==> config.mk <==
export PLATFORM = asap7
export DESIGN_NAME = lvds_scan_ctrl
export DESIGN_NICKNAME = d
export VERILOG_FILES = /design/src/rtl/lvds_scan_ctrl.sv
export SDC_FILE = /design/constraint.sdc
export NUM_CORES = 1
export LEC_CHECK = 0
export BUFFER_PORTS_ARGS = -buffer_cell BUFx2_ASAP7_75t_R
export CORE_UTILIZATION = 59
export CORNER = TC
export CTS_CLUSTER_DIAMETER = 8
export DETAILED_ROUTE_END_ITERATION = 16
export GPL_TIMING_DRIVEN = 1
export PLACE_DENSITY = 0.92
export SLEW_MARGIN = 25
export SYNTH_ARGS = -nofsm -noshare
export SYNTH_HDL_FRONTEND = slang
export SYNTH_SLANG_ARGS = --single-unit
==> constraint.sdc <==
# times in ps, capacitances in fF
create_clock -name clk -period 393 [get_ports clk]
set_input_delay 78.6 -clock clk [delete_from_list [all_inputs] [get_ports clk]]
set_output_delay 78.6 -clock clk [all_outputs]
set_load 0.5 [all_outputs]
==> src/rtl/lvds_scan_ctrl.sv <==
`default_nettype none
// ============================================================================
// Module      : lvds_scan_ctrl
// Description : Raster timing generator and image-RAM read scheduler with
//               integer upscaling, marker column and background fill.
// Revision    : 1.0 - initial release
// ============================================================================
module lvds_scan_ctrl #(
    parameter int          H_ACTIVE = 1366,
    parameter int          H_BLANK  = 50,
    parameter int          V_ACTIVE = 767,
    parameter int          V_BLANK  = 12,
    parameter int          HS_FP    = 8,
    parameter int          HS_W     = 16,
    parameter int          VS_FP    = 2,
    parameter int          VS_W     = 4,
    parameter int          IMG_W    = 100,
    parameter int          IMG_H    = 100,
    parameter int          SCALE    = 4,
    parameter int          ADDR_W   = 14,
    parameter int          MARK_X   = 450,
    parameter logic [23:0] BG_RGB   = 24'h000000
) (
    input  logic              clk,
    input  logic              rst,
    output logic              rd_en,
    output logic [ADDR_W-1:0] rd_addr,
    input  logic [7:0]        rd_r,
    input  logic [7:0]        rd_g,
    input  logic [7:0]        rd_b,
    output logic              hsync,
    output logic              vsync,
    output logic              de,
    output logic [7:0]        red,
    output logic [7:0]        green,
    output logic [7:0]        blue,
    output logic              frame_start
);
    localparam int c_H_TOTAL = H_ACTIVE + H_BLANK;
    localparam int c_V_TOTAL = V_ACTIVE + V_BLANK;
    localparam int c_X_W     = $clog2(c_H_TOTAL);
    localparam int c_Y_W     = $clog2(c_V_TOTAL);
    localparam int c_S_W     = (SCALE > 1) ? $clog2(SCALE) : 1;
    localparam logic [c_X_W-1:0] c_X_LAST = c_X_W'(c_H_TOTAL - 1);
    localparam logic [c_Y_W-1:0] c_Y_LAST = c_Y_W'(c_V_TOTAL - 1);
    localparam logic [c_S_W-1:0] c_S_LAST = c_S_W'(SCALE - 1);

    typedef struct packed {
        logic act;
        logic hs;
        logic vs;
        logic win;
        logic mark;
        logic fs;
    } flags_t;

    logic [c_X_W-1:0]  r_x;
    logic [c_Y_W-1:0]  r_y;
    logic [31:0]       w_x32;
    logic [31:0]       w_y32;
    logic              w_x_last;
    logic              w_y_last;
    logic              w_win_y;
    flags_t            w_f0;
    flags_t            r_f1;
    flags_t            r_f2;
    logic [c_S_W-1:0]  r_sx;
    logic [c_S_W-1:0]  r_sy;
    logic [c_S_W-1:0]  w_sx_cur;
    logic [ADDR_W-1:0] r_row_base;
    logic [ADDR_W-1:0] r_addr;
    logic [ADDR_W-1:0] w_addr_cur;
    logic [23:0]       w_rgb;

    assign w_x32    = 32'(r_x);
    assign w_y32    = 32'(r_y);
    assign w_x_last = (r_x == c_X_LAST);
    assign w_y_last = (r_y == c_Y_LAST);
    assign w_win_y  = (w_y32 < 32'(IMG_H * SCALE));

    always_ff @(posedge clk) begin
        if (rst) begin
            r_x <= '0;
            r_y <= '0;
        end else if (w_x_last) begin
            r_x <= '0;
            r_y <= w_y_last ? '0 : r_y + c_Y_W'(1);
        end else begin
            r_x <= r_x + c_X_W'(1);
        end
    end

    always_comb begin
        w_f0      = '0;
        w_f0.act  = (w_x32 < 32'(H_ACTIVE)) && (w_y32 < 32'(V_ACTIVE));
        w_f0.hs   = (w_x32 >= 32'(H_ACTIVE + HS_FP)) && (w_x32 < 32'(H_ACTIVE + HS_FP + HS_W));
        w_f0.vs   = (w_y32 >= 32'(V_ACTIVE + VS_FP)) && (w_y32 < 32'(V_ACTIVE + VS_FP + VS_W));
        w_f0.win  = (w_x32 < 32'(IMG_W * SCALE)) && w_win_y;
        w_f0.mark = (w_x32 == 32'(MARK_X));
        w_f0.fs   = w_f0.act && (r_x == '0) && (r_y == '0);
    end

    // Start of line reloads the column state from the row base in the same cycle.
    assign w_sx_cur   = (r_x == '0) ? '0 : r_sx;
    assign w_addr_cur = (r_x == '0) ? r_row_base : r_addr;

    always_ff @(posedge clk) begin
        if (rst) begin
            r_sx       <= '0;
            r_sy       <= '0;
            r_row_base <= '0;
            r_addr     <= '0;
        end else begin
            if (w_f0.win) begin
                if (w_sx_cur == c_S_LAST) begin
                    r_sx   <= '0;
                    r_addr <= w_addr_cur + ADDR_W'(1);
                end else begin
                    r_sx   <= w_sx_cur + c_S_W'(1);
                    r_addr <= w_addr_cur;
                end
            end
            if (w_x_last) begin
                if (w_y_last) begin
                    r_sy       <= '0;
                    r_row_base <= '0;
                end else if (w_win_y) begin
                    if (r_sy == c_S_LAST) begin
                        r_sy       <= '0;
                        r_row_base <= r_row_base + ADDR_W'(IMG_W);
                    end else begin
                        r_sy <= r_sy + c_S_W'(1);
                    end
                end
            end
        end
    end

    always_ff @(posedge clk) begin
        if (rst) begin
            rd_en   <= 1'b0;
            rd_addr <= '0;
            r_f1    <= '0;
            r_f2    <= '0;
        end else begin
            rd_en <= w_f0.win;
            if (w_f0.win) begin
                rd_addr <= w_addr_cur;
            end
            r_f1 <= w_f0;
            r_f2 <= r_f1;
        end
    end

    // Marker overrides RAM data, but the read itself still happens.
    always_comb begin
        w_rgb = 24'h000000;
        if (!r_f2.act) begin
            w_rgb = 24'h000000;
        end else if (r_f2.mark) begin
            w_rgb = 24'hFFFFFF;
        end else if (r_f2.win) begin
            w_rgb = {rd_r, rd_g, rd_b};
        end else begin
            w_rgb = BG_RGB;
        end
    end

    always_ff @(posedge clk) begin
        if (rst) begin
            hsync              <= 1'b1;
            vsync              <= 1'b1;
            de                 <= 1'b0;
            {red, green, blue} <= 24'h000000;
            frame_start        <= 1'b0;
        end else begin
            hsync              <= ~r_f2.hs;
            vsync              <= ~r_f2.vs;
            de                 <= r_f2.act;
            {red, green, blue} <= w_rgb;
            frame_start        <= r_f2.fs;
        end
    end
endmodule
`default_nettype wire

==> results.txt, run 1 <==
----------------------------------------------------
[Worst setup path]
  Worst path max stage delay ... 75 ps
  Data arrival time of the critical path ... 442 ps
  Critical path launch point type ... register
  Setup slack on the worst flop-to-flop path ... 17 ps
  Cells traversed along the worst timing path ... AND4x1 -> AND5x2 -> AND3x1 -> BUFx3 -> OA21x2 -> XNOR2x2 -> AND2x2
  Endpoint class of the critical path ... register
  Crit path kind ... reg2reg
  Highest-delay cell along the critical path ... DFFHQNx1
  Critical path fanouts, max ... 11
  Required time of the critical path ... 460 ps

[Finish]
  Most common cell after layout, fill and taps aside ... DFFHQNx1
  Layout Utilization ... 0.670
  Most used cells in the layout excluding fill and tap cells ... 105 x DFFHQNx1, 94 x INVx1, 68 x BUFx2
  Net count of the finished layout ... 669
  Ratio of cells with drive above 1 in the final layout ... 0.353
  Non-Filler Instances ... 730
  Filler Cell Count ... 549
  Area growth from synthesis to final layout ... 11.9%
  Number of antenna repair diodes ... 0

[Clock tree]
  CTS Hold Buffers Added ... 0
  Root Driver ... BUFx4
  Number of sinks handled by clock tree synthesis ... 105
  H-tree depth ... 3
  CTS tree ... done
  TritonCTS Buffers ... 9
  Clock latency at the later pin of the worst-skew pair ... 68 ps
  Number of gates resized after CTS ... 0
  Post-CTS setup-driven buffer insertion count ... 0
  Clock transition at the register clock pins on the worst setup and hold paths after CTS ... 32 ps
  Deepest clock path buffer count ... 2

[Routing]
  Number of violations reported at the end of detailed-routing iteration 0 ... 132
  Detail-routed via count per cell ... 6.70
  Post-route DRC ... 0
  Drt total wl ... 1.24 mm
  Vias ... 4892
  WL per Instance ... 1.70 microns
  Post-detailed-route count of antenna-violating nets ... 0
  TritonRoute pass-1 iters ... 4

[Synth]
  Synth area leaders ... DFFHQNx1 41%, NOR2x1 6.8%, INVx1 5.6%
  Library cell with the largest summed area after synthesis ... DFFHQNx1
  Portion of the post-synthesis area used by sequential elements ... 0.415
  Number of standard cells after synthesis ... 582
  Number of distinct library cells after synthesis ... 35
  Predominant post-synthesis flop cell ... DFFHQNx1
  Main combinational cell family by area after synthesis ... simple AND/OR/NAND/NOR gates
  Net count after synthesis ... 608
  Compound-cell area share of the yosys netlist ... 0.173
  Mean cell area of the mapped netlist ... 0.127 sq um
  Adder-cell area share of the yosys netlist ... 0
  Ys async rst share ... 0
  Fraction of synthesized cell area taken by the top area cell type ... 0.415
  Simple-gate area share of the yosys netlist ... 0.270
  Number of synthesis warnings ... 1
  Post-synthesis share of cell area spent on xor and xnor gates ... 0.0478
  Combined area of all synthesized cells ... 73.8 sq um
  Flop and latch count out of synthesis ... 105

[GRT]
  First-pass GRT wire length ... 2.08 mm
  Via count of the first global-routing pass ... 4674
  Total track usage ... 0.0887
  Global routing M4 resource utilization ... 0.0192
  M2 Use GR ... 0.207
  Overflow after GRT ... 0
  GR M3 Demand/Resource ... 0.182
  Gr busiest metal ... M2
  Pin count of the biggest net entering global routing ... 31

[Worst hold path]
  Worst hold path class ... in2reg

[Status]
  Result of the run ... finished, final reports clean

[STA]
  Final Setup Violations ... 0
  Post-layout worst setup margin ... 17.5 ps
  Relative slew margins ... 0.499
  Total negative setup slack ... 0 ps
  Worst slew pin tran ... 160 ps
  Worst setup skew after layout ... 5.10 ps
  Upper clock frequency limit ... 2660 MHz
  Post-layout min period ... 376 ps
  Final worst-path cycle share ... 0.956
  Number of hold-slack violations in the final timing report ... 0
  Setup repair after global routing missed its margin ... false
  Number of slew-limit violations in the final report ... 0

[Die]
  Vertical die dimension ... 13.2 microns
  Die area ... 174 sq um
  Core area ... 123 sq um
  Top-level port count ... 69
  Core Rows ... 41
  Initial core utilization ... 0.599
  Die width ... 13.2 microns

[Run]
  Max-cap viol count ... 0

[Power and ir drop]
  Reported leakage power ... 76.6 nW
  Max VDD drop ... 0.00590 V
  Power Density ... 7930 nW/um^2

[Placed design]
  Cell count after placement ... 714
  IO Port Bufs ... 68
  Weighted congestion reported at the end of routability-driven placement ... 0.542
  Detailed-placement wirelength estimate ... 897 microns
  Dpl ws ... 22.1 ps

----------------------------------------------------
metal layers:
layer	share of wire	wire length, microns	up-vias
M1	-	-	2020
M4	0.093	115	27
M5	0.019	24	0
M2	0.39	481	2557
M6	0	0	0
M7	0	0	-
M3	0.50	619	288
Yosys cell counts (2+ instances only):
| master | number |
|---|---|
| INVx1 | 94 |
| DFFHQNx1 | 105 |
| OA211x2 | 24 |
| AOI21x1 | 7 |
| BUFx4f | 4 |
| NAND3x1 | 2 |
| BUFx2 | 23 |
| AND3x1 | 24 |
| AND5x1 | 4 |
| OR4x1 | 5 |
| OR2x2 | 11 |
| NAND2x1 | 33 |
| OR3x1 | 29 |
| AO21x1 | 23 |
| XNOR2x2 | 11 |
| AO221x1 | 2 |
| BUFx6f | 3 |
| AND4x1 | 7 |
| OA21x2 | 36 |
| XOR2x2 | 11 |
| AND4x2 | 4 |
| NOR2x1 | 57 |
| OR5x1 | 5 |
| AND2x2 | 27 |
| OAI21x1 | 11 |
| AOI211x1 | 9 |
| BUFx3 | 3 |
registers in the layout, summed over array words and instances (netlist names), 2 cells and up:
register	count
r_sy	2
r_f1	6
r_sx	2
red	8
blue	8
green	8
r_y	10
r_x	11
rd_addr	14
r_addr	14
r_row_base	12
r_f2	6
cells by family after synthesis:
logic type / Yosys count
AO/OA/AOI/OAI: 114
AND/OR/NAND/NOR: 214
XOR/XNOR: 22
flip-flops: 105
buffers and inverters: 127
layout make-up:
class                   count  area (sq um)  share of cell area
clock buffers              13          2.35              0.0284
multi-input cells         350          36.2               0.439
flip-flops and latches    105          30.6               0.371
well taps                  82          2.39              0.0290
repair buffers             83          6.33              0.0766
clock inverters             3         0.554             0.00671
inverters                  94          4.11              0.0498
critical path, delay by kind of cell, from the launching register on:
family | cells | cell delay (ps)
simple gates | 4 | 203
flops | 1 | 75
xor+xnor | 1 | 34
buf+inv | 1 | 32
compound gates | 1 | 26
final timing paths:
| kind | end | depth (start not counted) | from |
|---|---|---|---|
| worst max-delay path | r_row_base[3]$_SDFFE_PP0P_ | 7 | r_x[9]$_SDFF_PP0_ |
| worst min-delay path | green[2]$_SDFF_PP0_ | 4 | rd_g[2] |
| worst max register to register | r_row_base[3]$_SDFFE_PP0P_ | 7 | r_x[9]$_SDFF_PP0_ |
| worst min register to register | frame_start$_SDFF_PP0_ | 1 | r_f2[0]$_SDFF_PP0_ |
power breakdown:
part	internal, mW	total [mW]	switching [mW]
combinational	0.0398	0.0785	0.0386
clock	0.127	0.241	0.113
sequential	0.327	0.335	0.00784
metrics by stage:
stage / power (mW) / hold WS, ps / instance area, sq um
4_1_cts: 0.656 / 39.3 / 82.6
2_1_floorplan: 0.413 / 48.9 / 73.8
3_3_place_gp: 0.426 / 49.0 / 79.7
6_report: 0.654 / 40.4 / 82.6
5_1_grt: 0.669 / 36.9 / 82.6
3_5_place_dp: 0.427 / 49.3 / 79.7
No activity file was read; power rests on OpenSTA's default activity.
==> run 2: changes to the inputs <==
--- a/config.mk
+++ b/config.mk
@@ -6,12 +6,12 @@
 export NUM_CORES = 1
 export LEC_CHECK = 0
 export BUFFER_PORTS_ARGS = -buffer_cell BUFx2_ASAP7_75t_R
-export CORE_UTILIZATION = 59
+export CORE_UTILIZATION = 45
 export CORNER = TC
 export CTS_CLUSTER_DIAMETER = 8
 export DETAILED_ROUTE_END_ITERATION = 16
 export GPL_TIMING_DRIVEN = 1
-export PLACE_DENSITY = 0.92
+export PLACE_DENSITY = 0.76
 export SLEW_MARGIN = 25
 export SYNTH_ARGS = -nofsm -noshare
 export SYNTH_HDL_FRONTEND = slang
==> run 2 against run 1 <==
  * Clock power fell by 23%
  * Sequential power barely moved
  * Cell area fell by 1.0%
  * Via count fell by 1.1%
  * Power fell by 8.6%
  * Non-clock buffer count fell by 1
  * Flip-flop and latch count did not move
==> results.txt, run 2 (same netlist as run 1, synthesis figures left out) <==
----------------------------------------------------
[Status]
  Result of the run ... finished, final reports clean (unchanged)

[STA]
  Worst setup skew after layout ... 5.40 ps (was 5.10 ps)
  Final Setup Violations ... 0 (unchanged)
  Number of slew-limit violations in the final report ... 0 (unchanged)
  Worst slew pin tran ... 161 ps (was 160 ps)
  Total negative setup slack ... 0 ps (unchanged)
  Upper clock frequency limit ... 2800 MHz (was 2660 MHz)
  Final worst-path cycle share ... 0.909 (was 0.956)
  Post-layout min period ... 357 ps (was 376 ps)
  Post-layout worst setup margin ... 35.7 ps (was 17.5 ps)
  Number of hold-slack violations in the final timing report ... 0 (unchanged)
  Setup repair after global routing missed its margin ... false (unchanged)
  Relative slew margins ... 0.495 (was 0.499)

[GRT]
  First-pass GRT wire length ... 2.09 mm (was 2.08 mm)
  M2 Use GR ... 0.166 (was 0.207)
  GR M3 Demand/Resource ... 0.143 (was 0.182)
  Global routing M4 resource utilization ... 0.0188 (was 0.0192)
  Via count of the first global-routing pass ... 4642 (was 4674)
  Gr busiest metal ... M2 (unchanged)
  Total track usage ... 0.0717 (was 0.0887)
  Overflow after GRT ... 0 (unchanged)
  Pin count of the biggest net entering global routing ... 31 (unchanged)

[Routing]
  Drt total wl ... 1.25 mm (was 1.24 mm)
  Vias ... 4839 (was 4892)
  Post-detailed-route count of antenna-violating nets ... 0 (unchanged)
  M4 Routed Length ... 108 microns (was 115 microns)
  Post-route DRC ... 0 (unchanged)
  Post-route M2 wirelength ... 507 microns (was 481 microns)
  TritonRoute pass-1 iters ... 3 (was 4)
  Number of violations reported at the end of detailed-routing iteration 0 ... 158 (was 132)
  M3 WL post-DR ... 607 microns (was 619 microns)
  Detail-routed via count per cell ... 6.53 (was 6.70)
  WL per Instance ... 1.69 microns (was 1.70 microns)

[Finish]
  Net count of the finished layout ... 668 (was 669)
  Area growth from synthesis to final layout ... 10.8% (was 11.9%)
  Most common cell after layout, fill and taps aside ... DFFHQNx1 (unchanged)
  Ratio of cells with drive above 1 in the final layout ... 0.352 (was 0.353)
  Filler Cell Count ... 765 (was 549)
  Number of antenna repair diodes ... 0 (unchanged)
  Most used cells in the layout excluding fill and tap cells ... 105 x DFFHQNx1, 94 x INVx1, 69 x BUFx2 (was 105 x DFFHQNx1, 94 x INVx1, 68 x BUFx2)
  Top Registers ... r_addr x14, rd_addr x14, r_row_base x12 (unchanged)

[Worst setup path]
  Worst path max stage delay ... 77 ps (was 75 ps)
  Cells traversed along the worst timing path ... AND4x1 -> AND3x1 -> BUFx3 -> AND2x2 -> AO21x1 -> XNOR2x2 -> OA211x2 (was AND4x1 -> AND5x2 -> AND3x1 -> BUFx3 -> OA21x2 -> XNOR2x2 -> AND2x2)
  Required time of the critical path ... 458 ps (was 460 ps)
  Endpoint class of the critical path ... register (unchanged)
  Setup slack on the worst flop-to-flop path ... 36 ps (was 17 ps)
  Data arrival time of the critical path ... 422 ps (was 442 ps)
  Crit path kind ... reg2reg (unchanged)
  Critical path fanouts, max ... 22 (was 11)
  Critical path launch point type ... register (unchanged)
  Highest-delay cell along the critical path ... DFFHQNx1 (unchanged)

[Placed design]
  Weighted congestion reported at the end of routability-driven placement ... 0.541 (was 0.542)
  IO Port Bufs ... 68 (unchanged)
  Detailed-placement wirelength estimate ... 913 microns (was 897 microns)
  Dpl ws ... 41.2 ps (was 22.1 ps)

[Die]
  Vertical die dimension ... 14.8 microns (was 13.2 microns)
  Die width ... 14.8 microns (was 13.2 microns)
  Core area ... 162 sq um (was 123 sq um)
  Die area ... 219 sq um (was 174 sq um)
  Initial core utilization ... 0.456 (was 0.599)
  Core Rows ... 47 (was 41)
  Top-level port count ... 69 (unchanged)

[Worst hold path]
  Worst hold path class ... in2reg (unchanged)

[Clock tree]
  Post-CTS setup-driven buffer insertion count ... 0 (unchanged)
  Deepest clock path buffer count ... 2 (unchanged)
  Clock latency at the later pin of the worst-skew pair ... 67 ps (was 68 ps)
  Root Driver ... BUFx4 (unchanged)
  Number of gates resized after CTS ... 0 (unchanged)
  Clock transition at the register clock pins on the worst setup and hold paths after CTS ... 32 ps (about the same)
  TritonCTS Buffers ... 9 (unchanged)
  CTS Hold Buffers Added ... 0 (unchanged)
  CTS tree ... done (unchanged)
  Number of sinks handled by clock tree synthesis ... 105 (unchanged)
  H-tree depth ... 3 (unchanged)

[Run]
  Max-cap viol count ... 0 (unchanged)

[Power and ir drop]
  Max VDD drop ... 0.00221 V (was 0.00590 V)
  Reported leakage power ... 75.0 nW (was 76.6 nW)
  Power Density ... 7320 nW/um^2 (was 7930 nW/um^2)

----------------------------------------------------
[run 2: worst max-delay path: cells and delay by family, from the launching register on]
kind / cells / cell delay, ps
compound gates: 2 / 52
xor+xnor: 1 / 38
buf+inv: 1 / 45
flops: 1 / 77
simple gates: 3 / 140
[run 2: layout make-up]
class | instances | area (sq um) | share of cell area
inverters | 94 | 4.11 | 0.0503
flip-flops and latches | 105 | 30.6 | 0.375
multi-input cells | 350 | 36.2 | 0.443
well taps | 94 | 2.74 | 0.0335
clock buffers | 11 | 1.43 | 0.0175
repair buffers | 82 | 6.18 | 0.0756
clock inverters | 5 | 0.437 | 0.00535
[run 2: through the flow]
stage          hold slack (ps)  power, mW  cells  utilization  instance area [sq um]
3_3_place_gp              49.2      0.426    725        0.494                   79.9
5_1_grt                   37.4      0.614    741        0.505                   81.7
3_5_place_dp              49.3      0.427    725        0.494                   79.9
2_1_floorplan             48.9      0.413    582            -                   73.8
6_report                  42.2      0.598    741        0.505                   81.7
4_1_cts                   39.7      0.600    741        0.505                   81.7
[run 2: metal layers]
layer  vias to the layer above  part of all wire
M1                        2018                 -
M2                        2586              0.40
M3                         205              0.48
M4                          30             0.086
M5                           0             0.022
M6                           0                 0
M7                           -                 0
[run 2: final timing paths]
check                startpoint  depth (start not counted)                endpoint
max           r_x[2]$_SDFF_PP0_                          7  r_addr[4]$_SDFFE_PP0P_
min                     rd_b[3]                          4      blue[3]$_SDFF_PP0_
max reg2reg   r_x[2]$_SDFF_PP0_                          7  r_addr[4]$_SDFFE_PP0P_
min reg2reg  r_f1[3]$_SDFF_PP0_                          1      r_f2[3]$_SDFF_PP0_
[run 2: power breakdown]
group	switching [mW]	total, mW	internal, mW
Sequential	0.00803	0.336	0.327
Combinational	0.0384	0.0774	0.0389
Clock	0.109	0.185	0.0760
==> run 3: changes to the inputs <==
--- a/config.mk
+++ b/config.mk
@@ -6,12 +6,12 @@
 export NUM_CORES = 1
 export LEC_CHECK = 0
 export BUFFER_PORTS_ARGS = -buffer_cell BUFx2_ASAP7_75t_R
-export CORE_UTILIZATION = 45
+export CORE_UTILIZATION = 30
 export CORNER = TC
 export CTS_CLUSTER_DIAMETER = 8
 export DETAILED_ROUTE_END_ITERATION = 16
 export GPL_TIMING_DRIVEN = 1
-export PLACE_DENSITY = 0.76
+export PLACE_DENSITY = 0.57
 export SLEW_MARGIN = 25
 export SYNTH_ARGS = -nofsm -noshare
 export SYNTH_HDL_FRONTEND = slang
==> run 3 against run 2 <==
  * Clock skew rose by 0.29 ps
  * Largest power group unchanged
  * Count of clock-buffer cells in the layout unchanged
  * Critical path type unchanged
  * Worst hold slack lost 4.0 ps
  * Non-clock buffer count grew 6
  * Clock power up 24%
  * Power up 7.8%
  * Cell area increased by 2.9%
  * Wire length rose by 7.1%
  * Final cell count increased by 3.5%
  * Maximum frequency increased by 1.9%
  * Register-to-register slack improved by 7 ps
  * Sequential share of layout area decreased by 1.1 points
==> results.txt, run 3 (same netlist as run 1, synthesis figures left out) <==
----------------------------------------------------
[Status]
  Result of the run ... finished, final reports clean (unchanged)

[Placed design]
  Weighted congestion reported at the end of routability-driven placement ... 0.520 (was 0.541)
  Detailed-placement wirelength estimate ... 981 microns (was 913 microns)
  Post-placement cell area ... 81.0 sq um (was 79.9 sq um)
  Cell count after placement ... 751 (was 725)
  IO Port Bufs ... 68 (unchanged)
  Dpl ws ... 48.1 ps (was 41.2 ps)

[Routing]
  Post-route DRC ... 0 (unchanged)
  Drt total wl ... 1.34 mm (was 1.25 mm)
  TritonRoute pass-1 iters ... 3 (unchanged)
  WL per Instance ... 1.75 microns (was 1.69 microns)
  Vias ... 4795 (was 4839)
  Number of violations reported at the end of detailed-routing iteration 0 ... 98 (was 158)
  Post-detailed-route count of antenna-violating nets ... 0 (unchanged)
  Detail-routed via count per cell ... 6.25 (was 6.53)

[STA]
  Final Setup Violations ... 0 (unchanged)
  Number of hold-slack violations in the final timing report ... 0 (unchanged)
  Total negative setup slack ... 0 ps (unchanged)
  Post-layout min period ... 351 ps (was 357 ps)
  Relative slew margins ... 0.493 (was 0.495)
  Setup repair after global routing missed its margin ... false (unchanged)
  Post-layout worst setup margin ... 42.4 ps (was 35.7 ps)
  Worst slack on hold paths ... 38.3 ps (was 42.2 ps)
  Worst setup skew after layout ... 5.69 ps (was 5.40 ps)
  Final worst-path cycle share ... 0.892 (was 0.909)
  Worst slew pin tran ... 162 ps (was 161 ps)
  Number of slew-limit violations in the final report ... 0 (unchanged)
  Upper clock frequency limit ... 2850 MHz (was 2800 MHz)

[Worst setup path]
  R2R cell count ... 7 (unchanged)
  Setup slack on the worst flop-to-flop path ... 42 ps (was 36 ps)
  Number of cells on the critical path ... 7 (unchanged)
  Data arrival time of the critical path ... 418 ps (was 422 ps)
  Crit path kind ... reg2reg (unchanged)
  Critical path launch point type ... register (unchanged)
  Endpoint of the most critical setup path ... r_row_base[3]$_SDFFE_PP0P_ (was r_addr[4]$_SDFFE_PP0P_)
  Crit path from ... r_x[9]$_SDFF_PP0_ (was r_x[2]$_SDFF_PP0_)
  Required time of the critical path ... 460 ps (was 458 ps)
  R2r endpoint ... r_row_base[3]$_SDFFE_PP0P_ (was r_addr[4]$_SDFFE_PP0P_)
  Cells traversed along the worst timing path ... AND4x1 -> AND5x2 -> AND3x1 -> BUFx3 -> OA21x2 -> XNOR2x2 -> AND2x2 (was AND4x1 -> AND3x1 -> BUFx3 -> AND2x2 -> AO21x1 -> XNOR2x2 -> OA211x2)
  Cell family with the largest share of critical-path delay ... simple AND/OR/NAND/NOR gates (unchanged)
  Number of buffer and inverter instances along the worst setup path ... 1 (unchanged)
  Highest-delay cell along the critical path ... DFFHQNx1 (unchanged)
  Endpoint class of the critical path ... register (unchanged)
  Critical path fanouts, max ... 11 (was 22)
  Worst path max stage delay ... 75 ps (was 77 ps)
  Critical register-to-register path startpoint ... r_x[9]$_SDFF_PP0_ (was r_x[2]$_SDFF_PP0_)

[GRT]
  M2 Use GR ... 0.126 (was 0.166)
  GR M3 Demand/Resource ... 0.102 (was 0.143)
  Overflow after GRT ... 0 (unchanged)
  Pin count of the biggest net entering global routing ... 31 (unchanged)
  Total track usage ... 0.0527 (was 0.0717)
  Global routing M4 resource utilization ... 0.0113 (was 0.0188)
  Gr busiest metal ... M2 (unchanged)
  Via count of the first global-routing pass ... 4700 (was 4642)
  First-pass GRT wire length ... 2.23 mm (was 2.09 mm)

[Clock tree]
  Number of gates resized after CTS ... 0 (unchanged)
  Number of sinks handled by clock tree synthesis ... 105 (unchanged)
  TritonCTS Buffers ... 9 (unchanged)
  CTS tree ... done (unchanged)
  Deepest clock path buffer count ... 2 (unchanged)
  Post-CTS setup-driven buffer insertion count ... 0 (unchanged)
  CTS Hold Buffers Added ... 0 (unchanged)
  Clock transition at the register clock pins on the worst setup and hold paths after CTS ... 35 ps (was 32 ps)
  H-tree depth ... 3 (unchanged)
  Root Driver ... BUFx4 (unchanged)
  Clock latency at the later pin of the worst-skew pair ... 70 ps (was 67 ps)

[Finish]
  Most used cells in the layout excluding fill and tap cells ... 105 x DFFHQNx1, 94 x INVx1, 68 x BUFx2 (was 105 x DFFHQNx1, 94 x INVx1, 69 x BUFx2)
  Layout Utilization ... 0.350 (was 0.505)
  Top Registers ... r_addr x14, rd_addr x14, r_row_base x12 (unchanged)
  Net count of the finished layout ... 674 (was 668)
  Number of antenna repair diodes ... 0 (unchanged)
  FF+latch area ... 30.6 sq um (unchanged)
  Most common cell after layout, fill and taps aside ... DFFHQNx1 (unchanged)
  Area growth from synthesis to final layout ... 14.0% (was 10.8%)
  Ratio of cells with drive above 1 in the final layout ... 0.358 (was 0.352)
  Non-Filler Instances ... 767 (was 741)
  Layout Cell Area excl Fill ... 84.1 sq um (was 81.7 sq um)
  Area of the multi-input gates ... 36.2 sq um (unchanged)
  Filler Cell Count ... 1113 (was 765)

[Power and ir drop]
  Max VDD drop ... 0.00209 V (was 0.00221 V)
  Reported leakage power ... 77.0 nW (was 75.0 nW)
  Power Density ... 7660 nW/um^2 (was 7320 nW/um^2)
  Tot Pwr ... 0.644 mW (was 0.598 mW)

[Die]
  Core area ... 240 sq um (was 162 sq um)
  Die area ... 313 sq um (was 219 sq um)
  Top-level port count ... 69 (unchanged)
  Core Rows ... 57 (was 47)
  Initial core utilization ... 0.307 (was 0.456)
  Die width ... 17.7 microns (was 14.8 microns)
  Vertical die dimension ... 17.7 microns (was 14.8 microns)

[Run]
  Max-cap viol count ... 0 (unchanged)

[Worst hold path]
  Worst hold path class ... in2reg (unchanged)

----------------------------------------------------
==> run 3: changes by cell type in the layout (fill, tap and decap cells not counted), sizes merged <==
cell | before | now
INV | 99 | 96
CKINVDC | 0 | 3
BUF | 93 | 99
==> run 3: worst min-delay path by stage <==
stage / startpoint / to / slack (ps) / cells past startpoint
floorplan: r_f2[0]$_SDFF_PP0_ / frame_start$_SDFF_PP0_ / 49 / 1
global placement: r_f1[3]$_SDFF_PP0_ / r_f2[3]$_SDFF_PP0_ / 49 / 1
detailed placement: r_f1[3]$_SDFF_PP0_ / r_f2[3]$_SDFF_PP0_ / 49 / 1
CTS: rd_g[7] / green[7]$_SDFF_PP0_ / 35 / 4
global route: rd_r[6] / red[6]$_SDFF_PP0_ / 34 / 4
finish: rd_g[7] / green[7]$_SDFF_PP0_ / 38 / 4
==> run 3: area by class of cell <==
cell class	instances	area share
multi-input combinational	350	0.431
inverter	94	0.0489
timing repair buffer	88	0.0804
sequential	105	0.364
tap	114	0.0395
clock buffer	11	0.0213
clock inverter	5	0.0151
==> run 3: power by group <==
group | leakage (nW) | switching, mW | internal (mW)
clock network | 3.42 | 0.125 | 0.104
registers | 23.2 | 0.00741 | 0.327
logic | 50.4 | 0.0396 | 0.0409
==> run 3: worst min-delay path, delay by kind of cell <==
| kind | cells | cell delay, ps |
|---|---|---|
| buffers and inverters | 2 | 21 |
| AOI/OAI and AO/OA | 1 | 19 |
| and+or+nand+nor | 1 | 8 |
==> run 3: per-layer routing <==
metal  vias to the layer above  wire, microns
M1                        2030              -
M7                           -              0
M2                        2575            610
M4                          24             66
M6                           0              0
M3                         166            633
M5                           0             30
